## config.mk

```make
export PLATFORM = asap7
export DESIGN_NAME = plru_set_ctrl_flat
export DESIGN_NICKNAME = d
export VERILOG_FILES = /design/src/rtl/plru_set_ctrl_if.sv /design/src/rtl/plru_set_ctrl.sv /design/src/flat_wrapper.sv
export SDC_FILE = /design/constraint.sdc
export NUM_CORES = 1
export LEC_CHECK = 0
export BUFFER_PORTS_ARGS = -buffer_cell BUFx4_ASAP7_75t_R
export CELL_PAD_IN_SITES_DETAIL_PLACEMENT = 0
export CELL_PAD_IN_SITES_GLOBAL_PLACEMENT = 1
export CORE_MARGIN = 1
export CORE_UTILIZATION = 30
export CORNER = WC
export DETAILED_ROUTE_END_ITERATION = 6
export GPL_TIMING_DRIVEN = 0
export PLACE_DENSITY_LB_ADDON = 0.1
export SYNTH_ARGS = -nofsm -noshare
export SYNTH_HDL_FRONTEND = slang
export SYNTH_SLANG_ARGS = --single-unit
```

## constraint.sdc

```tcl
# times in ps, capacitances in fF
create_clock -name clk -period 600 [get_ports clk]
set_input_delay 30 -clock clk [delete_from_list [all_inputs] [get_ports clk]]
set_output_delay 30 -clock clk [all_outputs]
set_load 1 [all_outputs]
```

## src/rtl/plru_set_ctrl_if.sv

```systemverilog
// Access bus between the tag-compare stage and the per-set PLRU controller.
//   master : upstream stage, drives req_* and observes ready/response/init_busy
//   slave  : plru_set_ctrl, drives req_ready, resp_* and init_busy
//   req_valid/req_ready : one access per cycle when both are high
//   req_set/req_hit/req_way/req_vld_ways : access description
//   resp_valid/resp_set/resp_way : one-cycle response per accepted access
//   init_busy : state array sweep in progress
interface plru_set_ctrl_if #(
    parameter int SET_BITS = 6,
    parameter int WAYS     = 8,
    parameter int WAYS_REP = 3
);
    logic                req_valid;
    logic                req_ready;
    logic [SET_BITS-1:0] req_set;
    logic                req_hit;
    logic [WAYS_REP-1:0] req_way;
    logic [WAYS-1:0]     req_vld_ways;
    logic                resp_valid;
    logic [SET_BITS-1:0] resp_set;
    logic [WAYS_REP-1:0] resp_way;
    logic                init_busy;

    modport master (
        output req_valid, req_set, req_hit, req_way, req_vld_ways,
        input  req_ready, resp_valid, resp_set, resp_way, init_busy
    );

    modport slave (
        input  req_valid, req_set, req_hit, req_way, req_vld_ways,
        output req_ready, resp_valid, resp_set, resp_way, init_busy
    );
endinterface

```

## src/rtl/plru_set_ctrl.sv

```systemverilog
// Per-set 8-way tree-PLRU state store and victim selector.
// Ports:
//   clk  : clock, all state on the rising edge
//   rst  : synchronous active-high reset (restarts the array sweep)
//   bus  : plru_set_ctrl_if.slave access/response bus
// Pipeline: accept edge registers the request and the synchronous array read;
// the following cycle computes victim/new bits, and its closing edge writes the
// array and registers the response.
module plru_set_ctrl #(
    parameter int NUM_SETS = 64,
    parameter int SET_BITS = $clog2(NUM_SETS),
    parameter int WAYS     = 8,
    parameter int WAYS_REP = $clog2(WAYS)
) (
    input  logic           clk,
    input  logic           rst,
    plru_set_ctrl_if.slave bus
);
    localparam int TREE_BITS = WAYS - 1;

    typedef enum logic {ST_INIT, ST_RUN} state_t;

    state_t state_q, state_d;
    logic [SET_BITS-1:0] cnt_q, cnt_d;
    logic init_busy, req_ready, accept;

    logic                 s1_valid_q, s1_valid_d;
    logic [SET_BITS-1:0]  s1_set_q, s1_set_d;
    logic                 s1_hit_q, s1_hit_d;
    logic [WAYS_REP-1:0]  s1_way_q, s1_way_d;
    logic [WAYS-1:0]      s1_vld_q, s1_vld_d;
    logic                 fwd_q, fwd_d;
    logic [TREE_BITS-1:0] fwd_bits_q, fwd_bits_d;
    logic [TREE_BITS-1:0] rd_bits_q;

    logic                 resp_valid_q, resp_valid_d;
    logic [SET_BITS-1:0]  resp_set_q, resp_set_d;
    logic [WAYS_REP-1:0]  resp_way_q, resp_way_d;

    logic [TREE_BITS-1:0] cur_bits, new_bits, mem_wdata;
    logic [WAYS_REP-1:0]  low_inv, victim, touch;
    logic [SET_BITS-1:0]  mem_waddr;
    logic                 mem_we;

    logic [TREE_BITS-1:0] mem_q [NUM_SETS];

    // Walk from the root against each MRU pointer.
    function automatic logic [2:0] tree_victim(input logic [6:0] b);
        logic [2:0] v;
        v[2] = ~b[0];
        v[1] = v[2] ? ~b[2] : ~b[1];
        case ({v[2], v[1]})
            2'd0:    v[0] = ~b[3];
            2'd1:    v[0] = ~b[4];
            2'd2:    v[0] = ~b[5];
            default: v[0] = ~b[6];
        endcase
        return v;
    endfunction

    // Point the three path bits of way w at w; leave the rest alone.
    function automatic logic [6:0] tree_update(input logic [6:0] b, input logic [2:0] w);
        logic [6:0] n;
        n    = b;
        n[0] = w[2];
        if (w[2]) n[2] = w[1];
        else      n[1] = w[1];
        case (w[2:1])
            2'd0:    n[3] = w[0];
            2'd1:    n[4] = w[0];
            2'd2:    n[5] = w[0];
            default: n[6] = w[0];
        endcase
        return n;
    endfunction

    // Sweep / run control
    always_comb begin
        state_d   = state_q;
        cnt_d     = cnt_q;
        init_busy = 1'b0;
        req_ready = 1'b0;
        case (state_q)
            ST_INIT: begin
                init_busy = 1'b1;
                cnt_d     = cnt_q + 1'b1;
                if (cnt_q == SET_BITS'(NUM_SETS - 1)) state_d = ST_RUN;
            end
            ST_RUN:  req_ready = 1'b1;
            default: state_d = ST_INIT;
        endcase
    end

    always_ff @(posedge clk) begin
        if (rst) begin
            state_q <= ST_INIT;
            cnt_q   <= '0;
        end else begin
            state_q <= state_d;
            cnt_q   <= cnt_d;
        end
    end

    assign accept = bus.req_valid & req_ready;

    // Lowest-index invalid line wins over the tree when the set is not full.
    always_comb begin
        low_inv = '0;
        for (int i = WAYS - 1; i >= 0; i--) begin
            if (!s1_vld_q[i]) low_inv = WAYS_REP'(i);
        end
    end

    always_comb begin
        // A back-to-back access to the same set read the array before the
        // previous access's write landed, so take the bits it computed instead.
        cur_bits = fwd_q ? fwd_bits_q : rd_bits_q;
        victim   = (&s1_vld_q) ? tree_victim(cur_bits) : low_inv;
        touch    = s1_hit_q ? s1_way_q : victim;
        new_bits = tree_update(cur_bits, touch);

        s1_valid_d = accept;
        s1_set_d   = accept ? bus.req_set : s1_set_q;
        s1_hit_d   = accept ? bus.req_hit : s1_hit_q;
        // Don't-care inputs are replaced by constants so they never reach the array.
        s1_way_d   = accept ? (bus.req_hit ? bus.req_way : '0) : s1_way_q;
        s1_vld_d   = accept ? (bus.req_hit ? '1 : bus.req_vld_ways) : s1_vld_q;
        fwd_d      = accept & s1_valid_q & (bus.req_set == s1_set_q);
        fwd_bits_d = new_bits;

        resp_valid_d = s1_valid_q;
        resp_set_d   = s1_valid_q ? s1_set_q : resp_set_q;
        resp_way_d   = s1_valid_q ? touch : resp_way_q;

        mem_we    = ~rst & (init_busy | s1_valid_q);
        mem_waddr = init_busy ? cnt_q : s1_set_q;
        mem_wdata = init_busy ? '0 : new_bits;
    end

    always_ff @(posedge clk) begin
        if (rst) begin
            s1_valid_q   <= 1'b0;
            s1_set_q     <= '0;
            s1_hit_q     <= 1'b0;
            s1_way_q     <= '0;
            s1_vld_q     <= '1;
            fwd_q        <= 1'b0;
            fwd_bits_q   <= '0;
            resp_valid_q <= 1'b0;
            resp_set_q   <= '0;
            resp_way_q   <= '0;
        end else begin
            s1_valid_q   <= s1_valid_d;
            s1_set_q     <= s1_set_d;
            s1_hit_q     <= s1_hit_d;
            s1_way_q     <= s1_way_d;
            s1_vld_q     <= s1_vld_d;
            fwd_q        <= fwd_d;
            fwd_bits_q   <= fwd_bits_d;
            resp_valid_q <= resp_valid_d;
            resp_set_q   <= resp_set_d;
            resp_way_q   <= resp_way_d;
        end
    end

    // State array: one write port, registered read on accept.
    always_ff @(posedge clk) begin
        if (mem_we) mem_q[mem_waddr] <= mem_wdata;
        if (accept) rd_bits_q <= mem_q[bus.req_set];
    end

    assign bus.req_ready  = req_ready;
    assign bus.init_busy  = init_busy;
    assign bus.resp_valid = resp_valid_q;
    assign bus.resp_set   = resp_set_q;
    assign bus.resp_way   = resp_way_q;
endmodule

```

## src/flat_wrapper.sv

```systemverilog
// flat-port wrapper written by rule: the top's interface ports become plain ports
module plru_set_ctrl_flat 
#(
    parameter int NUM_SETS = 64,
    parameter int SET_BITS = $clog2(NUM_SETS),
    parameter int WAYS     = 8,
    parameter int WAYS_REP = $clog2(WAYS)
)
  (clk, rst, bus_req_valid, bus_req_set, bus_req_hit, bus_req_way, bus_req_vld_ways, bus_req_ready, bus_resp_valid, bus_resp_set, bus_resp_way, bus_init_busy);
  plru_set_ctrl_if #(.SET_BITS(SET_BITS), .WAYS(WAYS), .WAYS_REP(WAYS_REP)) bus_i ();
  input  logic clk;
  input  logic rst;
  input wire logic [$bits(bus_i.req_valid)-1:0] bus_req_valid;
  input wire logic [$bits(bus_i.req_set)-1:0] bus_req_set;
  input wire logic [$bits(bus_i.req_hit)-1:0] bus_req_hit;
  input wire logic [$bits(bus_i.req_way)-1:0] bus_req_way;
  input wire logic [$bits(bus_i.req_vld_ways)-1:0] bus_req_vld_ways;
  output wire logic [$bits(bus_i.req_ready)-1:0] bus_req_ready;
  output wire logic [$bits(bus_i.resp_valid)-1:0] bus_resp_valid;
  output wire logic [$bits(bus_i.resp_set)-1:0] bus_resp_set;
  output wire logic [$bits(bus_i.resp_way)-1:0] bus_resp_way;
  output wire logic [$bits(bus_i.init_busy)-1:0] bus_init_busy;
  assign bus_i.req_valid = bus_req_valid;
  assign bus_i.req_set = bus_req_set;
  assign bus_i.req_hit = bus_req_hit;
  assign bus_i.req_way = bus_req_way;
  assign bus_i.req_vld_ways = bus_req_vld_ways;
  assign bus_req_ready = bus_i.req_ready;
  assign bus_resp_valid = bus_i.resp_valid;
  assign bus_resp_set = bus_i.resp_set;
  assign bus_resp_way = bus_i.resp_way;
  assign bus_init_busy = bus_i.init_busy;
  plru_set_ctrl #(.NUM_SETS(NUM_SETS), .SET_BITS(SET_BITS), .WAYS(WAYS), .WAYS_REP(WAYS_REP)) u_core (.clk(clk), .rst(rst), .bus(bus_i));
endmodule
```

==> metrics.txt, run 1 <==
status finished, final reports clean; Worst Max-Slew Pin Slew 228 ps; first-pass GRT wire length 17,400 um; Die Span Y 36.4 um; CP max-delay cell DFFHQNx1; vias per cell 8.25; IO Pins 33; H-tree Lvls 2; Yosys Warn Count 1; Longest Clk Path Bufs 3; Crit. End Element flip-flop; worst min-delay path category input port to flip-flop; die area 0.00132 sq mm; total vias in the final route 26,900; Skew-Pair Late Insertion Delay 141 ps; FILL cells 5,527; unrepaired setup endpoints after global routing true; part of the cycle the worst path needs 97.5%; final setup fails 0; synth cell count leaders 591 x NAND2x1, 499 x DFFHQNx1, 494 x OA21x2; most frequently used flop master after synthesis DFFHQNx1; num rows 127; Yosys top cell by area DFFHQNx1; post-route setup TNS 0 ps; synth top area cells DFFHQNx1 41%, NAND2x1 15%, OA21x2 14%; final hold vios 0; clk_skew 14.3 ps; TritonRoute pass-1 iters 4; maximum VDD drop 1.70 mV; Initial Util 30.1%; routed wl M3 6130 um; Die X 36.4 um; Mapped Avg Cell Area 0.126 sq um; Clk pin slew, worst setup/hold paths 21 ps; DRT antenna net count 0; CP cell instances BUFx3 > BUFx3 > AO32x1 > AND2x2 > BUFx4f > NAND2x1 > NAND2x1 > OA21x2; fin nets 2,946; largest net degree at the start of global routing 23; Root Driver BUFx8; number of diodes 0; Leakage 5330 nW; Final HPWL DP 9070 um; DRC viols 0; routed wl M4 1100 um; RePlAce Congestion 0.595; Rel. slew slack 28.8%; CP delay by family, top buffers and inverters; fin area 388 sq um; DR WL/cell 3.99 um; grt total ovfl 0; synth unique cells 32; total power 0.00180 W; most numerous cell in the Yosys netlist NAND2x1; CORE AREA 0.00118 sq mm; CTS tree done; Post-DP Area 367 sq um; CP max stage delay 100 ps; fin crit period 585 ps; CTS Buf Count 35; area grow syn2layout 9.46%; fin. max-slew vios 0; Tot GR Track Use 11.6%; layout cell share with drive strength beyond 1 42.1%; Mapped Cells 2,813; pwr dens 4630 mW/mm^2; Syn Nets 2,834; drt total wl 13,000 um; mapped cell area 355 sq um; Num Clock Sinks 499; CP required 710 ps; register area share after synthesis 41.0%; Critical Path Source Type flip-flop; Seq cells post-synth 499; Synth top area share 41.0%; CP Max Fanout 10; crit path buf inv count 3; critical setup path kind flip-flop to flip-flop; Crit path arrival time 695 ps; max cap viols 0; Post-synth ARST share 0%; DR iter-0 viols 550; port bufs 31; fmax 1710 MHz; M2 WL 5550 um; vias in the first global route 22,700
-- worst paths after layout --
check	start	end	slack, ps	cells past startpoint
setup / recovery	u_core.state_q$_SDFF_PP0_	u_core.mem_q[58][2]$_DFFE_PP_	15	8
hold / removal	rst	u_core.bus.resp_set[0]$_SDFFE_PP0P_	15	5
setup reg to reg	u_core.state_q$_SDFF_PP0_	u_core.mem_q[58][2]$_DFFE_PP_	15	8
hold reg to reg	u_core.s1_set_q[0]$_SDFFE_PP0P_	u_core.bus.resp_set[0]$_SDFFE_PP0P_	91	1
-- state kept, by name, indices dropped and copies added, names as in the netlist --
name and count:
u_core.cnt_q 6, u_core.mem_q 448, u_core.s1_way_q 3, u_core.bus.resp_way 3
u_core.state_q 1, u_core.fwd_bits_q 7, u_core.s1_set_q 6, u_core.s1_vld_q 8
u_core.rd_bits_q 7, u_core.s1_hit_q 1, u_core.fwd_q 1, u_core.bus.resp_set 6
u_core.bus.resp_valid 1, u_core.resp_valid_d 1
-- where the power goes --
group | switching, W | internal (W) | leakage, nW
Sequential | 0.0000283 | 0.000833 | 1530
Combinational | 0.000117 | 0.000126 | 3490
Clock | 0.000299 | 0.000387 | 308
-- layer usage --
layer	vias up	share of wire [%]	global-route usage, %
M5	2	2.0	1.79
M4	158	8.4	3.49
M2	15600	43	28.0
M1	9608	-	-
M6	2	0	0
M7	-	0.015	0
M3	1534	47	23.0
-- worst reg2reg max path, stage delays in order (launching register included) --
cell,delay (ps)
DFFHQNx1,100
BUFx3,58
BUFx3,59
AO32x1,56
AND2x2,82
BUFx4f,79
NAND2x1,58
NAND2x1,32
OA21x2,35
-- metrics by stage --
| step | instances | util [%] | setup WS (ps) | hold slack [ps] |
|---|---|---|---|---|
| floorplan | 2813 | - | 66.6 | 66.6 |
| global placement | 3162 | 31.2 | -63.3 | 96.1 |
| detailed placement | 3162 | 31.2 | -61.1 | 95.7 |
| CTS | 3257 | 32.7 | -8.51 | 4.19 |
| global route | 3265 | 33.0 | -6.79 | 2.77 |
| finish | 3265 | 33.0 | 14.8 | 15.5 |
-- timing repair --
action,4_1_cts,5_1_grt
gates resized for setup,22,63
gates cloned,0,3
setup endpoints to repair,386,303
endpoints found under the hold margin,17,0
pin swaps,4,3
setup buffers,5,5
hold buffers,31,0
-- cells in the final DEF (no fill, tap or decap), types with 4 or more instances in the layout --
master and count:
BUFx6f 23, AND2x2 35, AO221x1 12, NAND2x1 588
OAI22x1 4, AO21x1 181, BUFx12f 13, OAI21x1 16
OR4x1 38, OR2x2 67, DFFHQNx1 499, BUFx10 6
BUFx3 22, XOR2x2 6, BUFx4f 9, AOI21x1 11
BUFx16f 32, AO32x1 10, AO21x2 4, INVx1 231
OA21x2 494, BUFx8 5, BUFx4 31, AND3x1 39
NOR2x1 28, OR3x1 40, BUFx2 246, AND4x1 6
OA211x2 216, OA31x2 4
-- area by class of cell --
cell class / instances / area, sq um / share of cell area [%]
Buffer: 260 / 23.4 / 6.03
Clock buffer: 55 / 14.2 / 3.65
Clock inverter: 4 / 0.379 / 0.0977
Inverter: 233 / 10.2 / 2.63
Multi-Input combinational cell: 1821 / 178 / 45.9
Sequential cell: 499 / 146 / 37.5
Tap cell: 318 / 9.27 / 2.39
Timing Repair Buffer: 75 / 6.97 / 1.80
-- cell families (layout without fill, tap and decap cells) --
family,count (synthesis),after routing,share of synthesized area (%)
AOI/OAI and AO/OA,963,963,28.6
and+or+nand+nor,850,850,21.2
DFF,499,499,41.0
buffers and inverters,493,627,8.83
xor gates and xnor gates,8,8,0.362
Power figures use the tool's default switching activity.
==> inputs of run 2 (changes only) <==
--- a/config.mk
+++ b/config.mk
@@ -11,6 +11,7 @@
 export CORE_MARGIN = 1
 export CORE_UTILIZATION = 30
 export CORNER = WC
+export CTS_BUF_LIST = BUFx8_ASAP7_75t_R
 export DETAILED_ROUTE_END_ITERATION = 6
 export GPL_TIMING_DRIVEN = 0
 export PLACE_DENSITY_LB_ADDON = 0.1
==> run 2 against run 1 <==
Against the previous run:
- clock skew is 4.4 ps lower
- register-to-register slack worse by 5 ps
- die area stayed put
- wire length is 0.73% higher
- flip-flop and latch count stayed put
- via count is 0.88% higher
- sequential share of layout area is 0.21 points lower
==> metrics.txt, run 2 (synthesis gave the netlist of run 1 again) <==
Initial Util 30.1%; Leakage 5280 nW; IO Pins 33; Crit path arrival time 702 ps; part of the cycle the worst path needs 98.3%; number of diodes 0; CTS tree done; commonest non-fill, non-tap cell in the layout NAND2x1; max cap viols 0; dpl cells 3,162; pwr dens 4720 mW/mm^2; Root Driver BUFx8; Skew-Pair Late Insertion Delay 135 ps; H-tree Lvls 3; commonest cells after routing, fill and taps aside 587 x NAND2x1, 499 x DFFHQNx1, 494 x OA21x2, 254 x INVx1, 240 x BUFx2; largest net degree at the start of global routing 11; Largest register FFs 448; num rows 127; final setup fails 0; fin area 390 sq um; total vias in the final route 27,200; post-route setup TNS 0 ps; vias in the first global route 23,200; final hold slack 17.4 ps; CP required 712 ps; critical setup path kind flip-flop to flip-flop; Final HPWL DP 9070 um; layout cell share with drive strength beyond 1 42.5%; fmax 1700 MHz; Rel. slew slack 32.7%; DR WL/cell 3.95 um; first-pass GRT wire length 17,500 um; CTS Buf Count 71; Top Registers u_core.mem_q: 448 flops, u_core.s1_vld_q: 8 flops; worst min-delay path category input port to flip-flop; Crit. End Element flip-flop; DR iter-0 viols 562; Largest Register u_core.mem_q; fin nets 2,976; port bufs 31; DRC viols 0; status finished, final reports clean; vias per cell 8.17; Die X 36.4 um; CP Max Fanout 10; clk_skew 9.85 ps; CORE AREA 0.00118 sq mm; grt total ovfl 0; fin. max-slew vios 0; maximum VDD drop 1.45 mV; Critical Path Source Type flip-flop; Tot GR Track Use 11.7%; die area 0.00132 sq mm; fin crit period 590 ps; final hold vios 0; Post-DP Area 367 sq um; area grow syn2layout 10.1%; RePlAce Congestion 0.595; register area 146 sq um; total power 0.00184 W; drt total wl 13,100 um; multi-input combinational cell area 178 sq um; Worst Max-Slew Pin Slew 215 ps; TritonRoute pass-1 iters 5; Clk pin slew, worst setup/hold paths 22 ps; FILL cells 5,614; DRT antenna net count 0; Die Span Y 36.4 um; Longest Clk Path Bufs 3; Num Clock Sinks 499; Non-Filler Instances 3,325
==> run 2: timing repair <==
action	CTS	global route
setup buffers	6	3
setup endpoints to repair	363	251
hold buffers	31	0
pin swaps	4	2
hold endpoints to repair	17	0
resized for setup	25	39
gates cloned	0	1
==> run 2: layer usage <==
layer | vias to the layer above | wire (um) | track usage (%)
M1 | 9698 | - | -
M2 | 15700 | 5570 | 28.0
M3 | 1588 | 6140 | 23.1
M4 | 211 | 1120 | 3.66
M5 | 6 | 295 | 2.22
M6 | 2 | 3 | 0
M7 | - | 2 | 0
==> run 2: critical path: stages, from the launching register on <==
cell and delay, ps:
DFFHQNx1 100, BUFx3 58, BUFx3 58, AO32x1 57
AND2x2 49, BUFx2 76, BUFx2 85, AO21x1 45
OA21x2 33
==> run 2: cell type report <==
type	count	share of cell area (%)
Sequential cell	499	37.3
Tap cell	318	2.38
Clock buffer	95	4.26
Multi-Input combinational cell	1821	45.7
Timing Repair Buffer	72	1.69
Inverter	233	2.62
Buffer	257	5.73
Clock inverter	30	0.374
==> run 2: power by group <==
| group | total (W) | leakage (nW) | internal (W) | switching (W) |
|---|---|---|---|---|
| combinational | 0.000247 | 3420 | 0.000126 | 0.000118 |
| sequential | 0.000863 | 1530 | 0.000833 | 0.0000282 |
| clock | 0.000731 | 328 | 0.000425 | 0.000306 |
==> run 2: final timing paths <==
| path | startpoint | endpoint | slack [ps] | cells after the start |
|---|---|---|---|---|
| setup / recovery | u_core.state_q$_SDFF_PP0_ | u_core.mem_q[36][1]$_DFFE_PP_ | 10 | 8 |
| hold reg to reg | u_core.s1_set_q[0]$_SDFFE_PP0P_ | u_core.bus.resp_set[0]$_SDFFE_PP0P_ | 92 | 1 |
| setup reg to reg | u_core.state_q$_SDFF_PP0_ | u_core.mem_q[36][1]$_DFFE_PP_ | 10 | 8 |
| hold / removal | bus_req_way[1] | u_core.s1_way_q[1]$_SDFFE_PP0P_ | 17 | 5 |
==> run 2: per-stage QoR <==
step	worst slack, ps	utilization (%)
after floorplan	66.6	-
after global placement	-63.3	31.2
after detailed placement	-61.1	31.2
after CTS	0.0454	33.0
after global routing	-0.510	33.1
final	10.3	33.1
==> inputs of run 3 (changes only) <==
==> constraint.sdc (replaced) <==
# times in ps, capacitances in fF
create_clock -name clk -period 740 [get_ports clk]
set_input_delay 37 -clock clk [delete_from_list [all_inputs] [get_ports clk]]
set_output_delay 37 -clock clk [all_outputs]
set_load 1 [all_outputs]
==> run 3 against run 2 <==
Against the previous run:
- cell count fell by 0.21%
- die area did not move
- critical path depth did not move
- utilization fell by 0.25 points
- total power fell by 19%
- sequential share of layout area rose by 0.29 points
- hold slack improved by 8.6 ps
- via count barely moved
- largest cell class unchanged
==> metrics.txt, run 3 (synthesis gave the netlist of run 1 again) <==
num rows 127; Clk pin slew, worst setup/hold paths 21 ps; pre-CTS setup slack 78.9 ps; H-tree Lvls 3; vias in the first global route 23,100; RePlAce Congestion 0.595; Final HPWL DP 9070 um; Initial Util 30.1%; FILL cells 5,614; first-pass GRT wire length 17,500 um; fin crit period 669 ps; busiest grt layer M2; routing usage on M3 23.1%; Largest Register u_core.mem_q; DR iter-0 viols 508; critical setup path kind flip-flop to flip-flop; CORE AREA 0.00118 sq mm; DRT antenna net count 0; PostCTS Resize Cnt 0; Crit path arrival time 781 ps; reg2reg start u_core.state_q$_SDFF_PP0_; CP cell instances BUFx2 > BUFx2 > AO32x1 > AND2x2 > BUFx2 > BUFx2 > AO21x1 > OA21x2; CTS Buf Count 71; die area 0.00132 sq mm; area grow syn2layout 9.24%; IO Pins 33; max cap viols 0; grt total ovfl 0; vias per cell 8.18; fmax 1490 MHz; Longest Clk Path Bufs 3; part of the cycle the worst path needs 90.4%; status finished, final reports clean; unrepaired setup endpoints after global routing false; Leakage 5160 nW; M4 Usage GRT 3.69%; drt total wl 13,100 um; Root Driver BUFx8; port bufs 31; Critical Path Source Type flip-flop; Die Span Y 36.4 um; Die X 36.4 um; DR WL/cell 3.96 um; CTS tree done; Largest register FFs 448; CP max-delay cell BUFx2; fin. max-slew vios 0; final hold vios 0; clk_skew 9.89 ps; CP Max Fanout 10; CP max stage delay 96 ps; M2 Use GR 28.0%; Tot GR Track Use 11.7%; Crit. End Element flip-flop; commonest non-fill, non-tap cell in the layout NAND2x1; post-route setup TNS 0 ps; final setup fails 0; CP dominant cell by count BUFx2; maximum VDD drop 1.19 mV; total power 0.00149 W; total vias in the final route 27,200; Setup WS post-layout 70.9 ps; CP required 852 ps; largest net degree at the start of global routing 11; CP startpoint u_core.state_q$_SDFF_PP0_; hold_sp bus_req_way[2]; fin nets 2,969; commonest cells after routing, fill and taps aside 591 x NAND2x1, 499 x DFFHQNx1, 494 x OA21x2, 256 x INVx1, 248 x BUFx2; Num Clock Sinks 499; number of diodes 0; DRC viols 0; layout cell share with drive strength beyond 1 42.0%; pwr dens 3850 mW/mm^2; Skew-Pair Late Insertion Delay 136 ps; Worst Max-Slew Pin Slew 291 ps; TritonRoute pass-1 iters 7; worst min-delay path category input port to flip-flop; Top Registers u_core.mem_q: 448 flops, u_core.s1_vld_q: 8 flops; Rel. slew slack 9.20%
-- run 3: final timing paths --
kind	endpoint	slack [ps]	depth (start not counted)
setup reg to reg	u_core.mem_q[45][6]$_DFFE_PP_	71	8
setup / recovery	u_core.mem_q[45][6]$_DFFE_PP_	71	8
hold reg to reg	u_core.bus.resp_set[0]$_SDFFE_PP0P_	92	1
hold / removal	u_core.s1_way_q[2]$_SDFFE_PP0P_	26	5
-- run 3: through the flow --
step / utilization, % / std cells / cell area, sq um / hold slack (ps)
6_report: 32.9 / 3318 / 387 / 25.9
5_1_grt: 32.9 / 3318 / 387 / 12.1
4_1_cts: 32.9 / 3318 / 387 / 12.9
3_5_place_dp: 31.2 / 3162 / 367 / 95.7
3_3_place_gp: 31.2 / 3162 / 367 / 96.1
2_1_floorplan: - / 2813 / 355 / 73.6
-- run 3: cell type report --
class	count	area (sq um)	share of cell area, %
Timing Repair Buffer	62	5.42	1.40
Inverter	233	10.2	2.63
Buffer	260	21.1	5.45
Tap cell	318	9.27	2.39
Clock inverter	30	1.46	0.376
Multi-Input combinational cell	1821	178	45.9
Sequential cell	499	146	37.6
Clock buffer	95	16.6	4.29
-- run 3: timing repair --
item | 4_1_cts | 5_1_grt
setup buffers | 0 | 0
hold endpoints to repair | 17 | 0
hold buffers | 31 | 0
-- run 3: worst max-delay path, delay by kind of cell (launching register included) --
| kind | cells | cell delay (ps) |
|---|---|---|
| buffers and inverters | 4 | 327 |
| AOI/OAI and AO/OA | 3 | 138 |
| DFF | 1 | 96 |
| and+or+nand+nor | 1 | 69 |
-- run 3: power breakdown --
part / internal [W] / total (W) / switching, W
logic: 0.000100 / 0.000198 / 0.0000947
registers: 0.000675 / 0.000700 / 0.0000229
clock network: 0.000345 / 0.000593 / 0.000248
total: 0.00112 / 0.00149 / 0.000365
-- run 3: layer usage --
metal	wire, um	vias up
M7	2	-
M6	2	2
M5	282	6
M4	1150	213
M3	6160	1585
M2	5540	15700
M1	-	9684
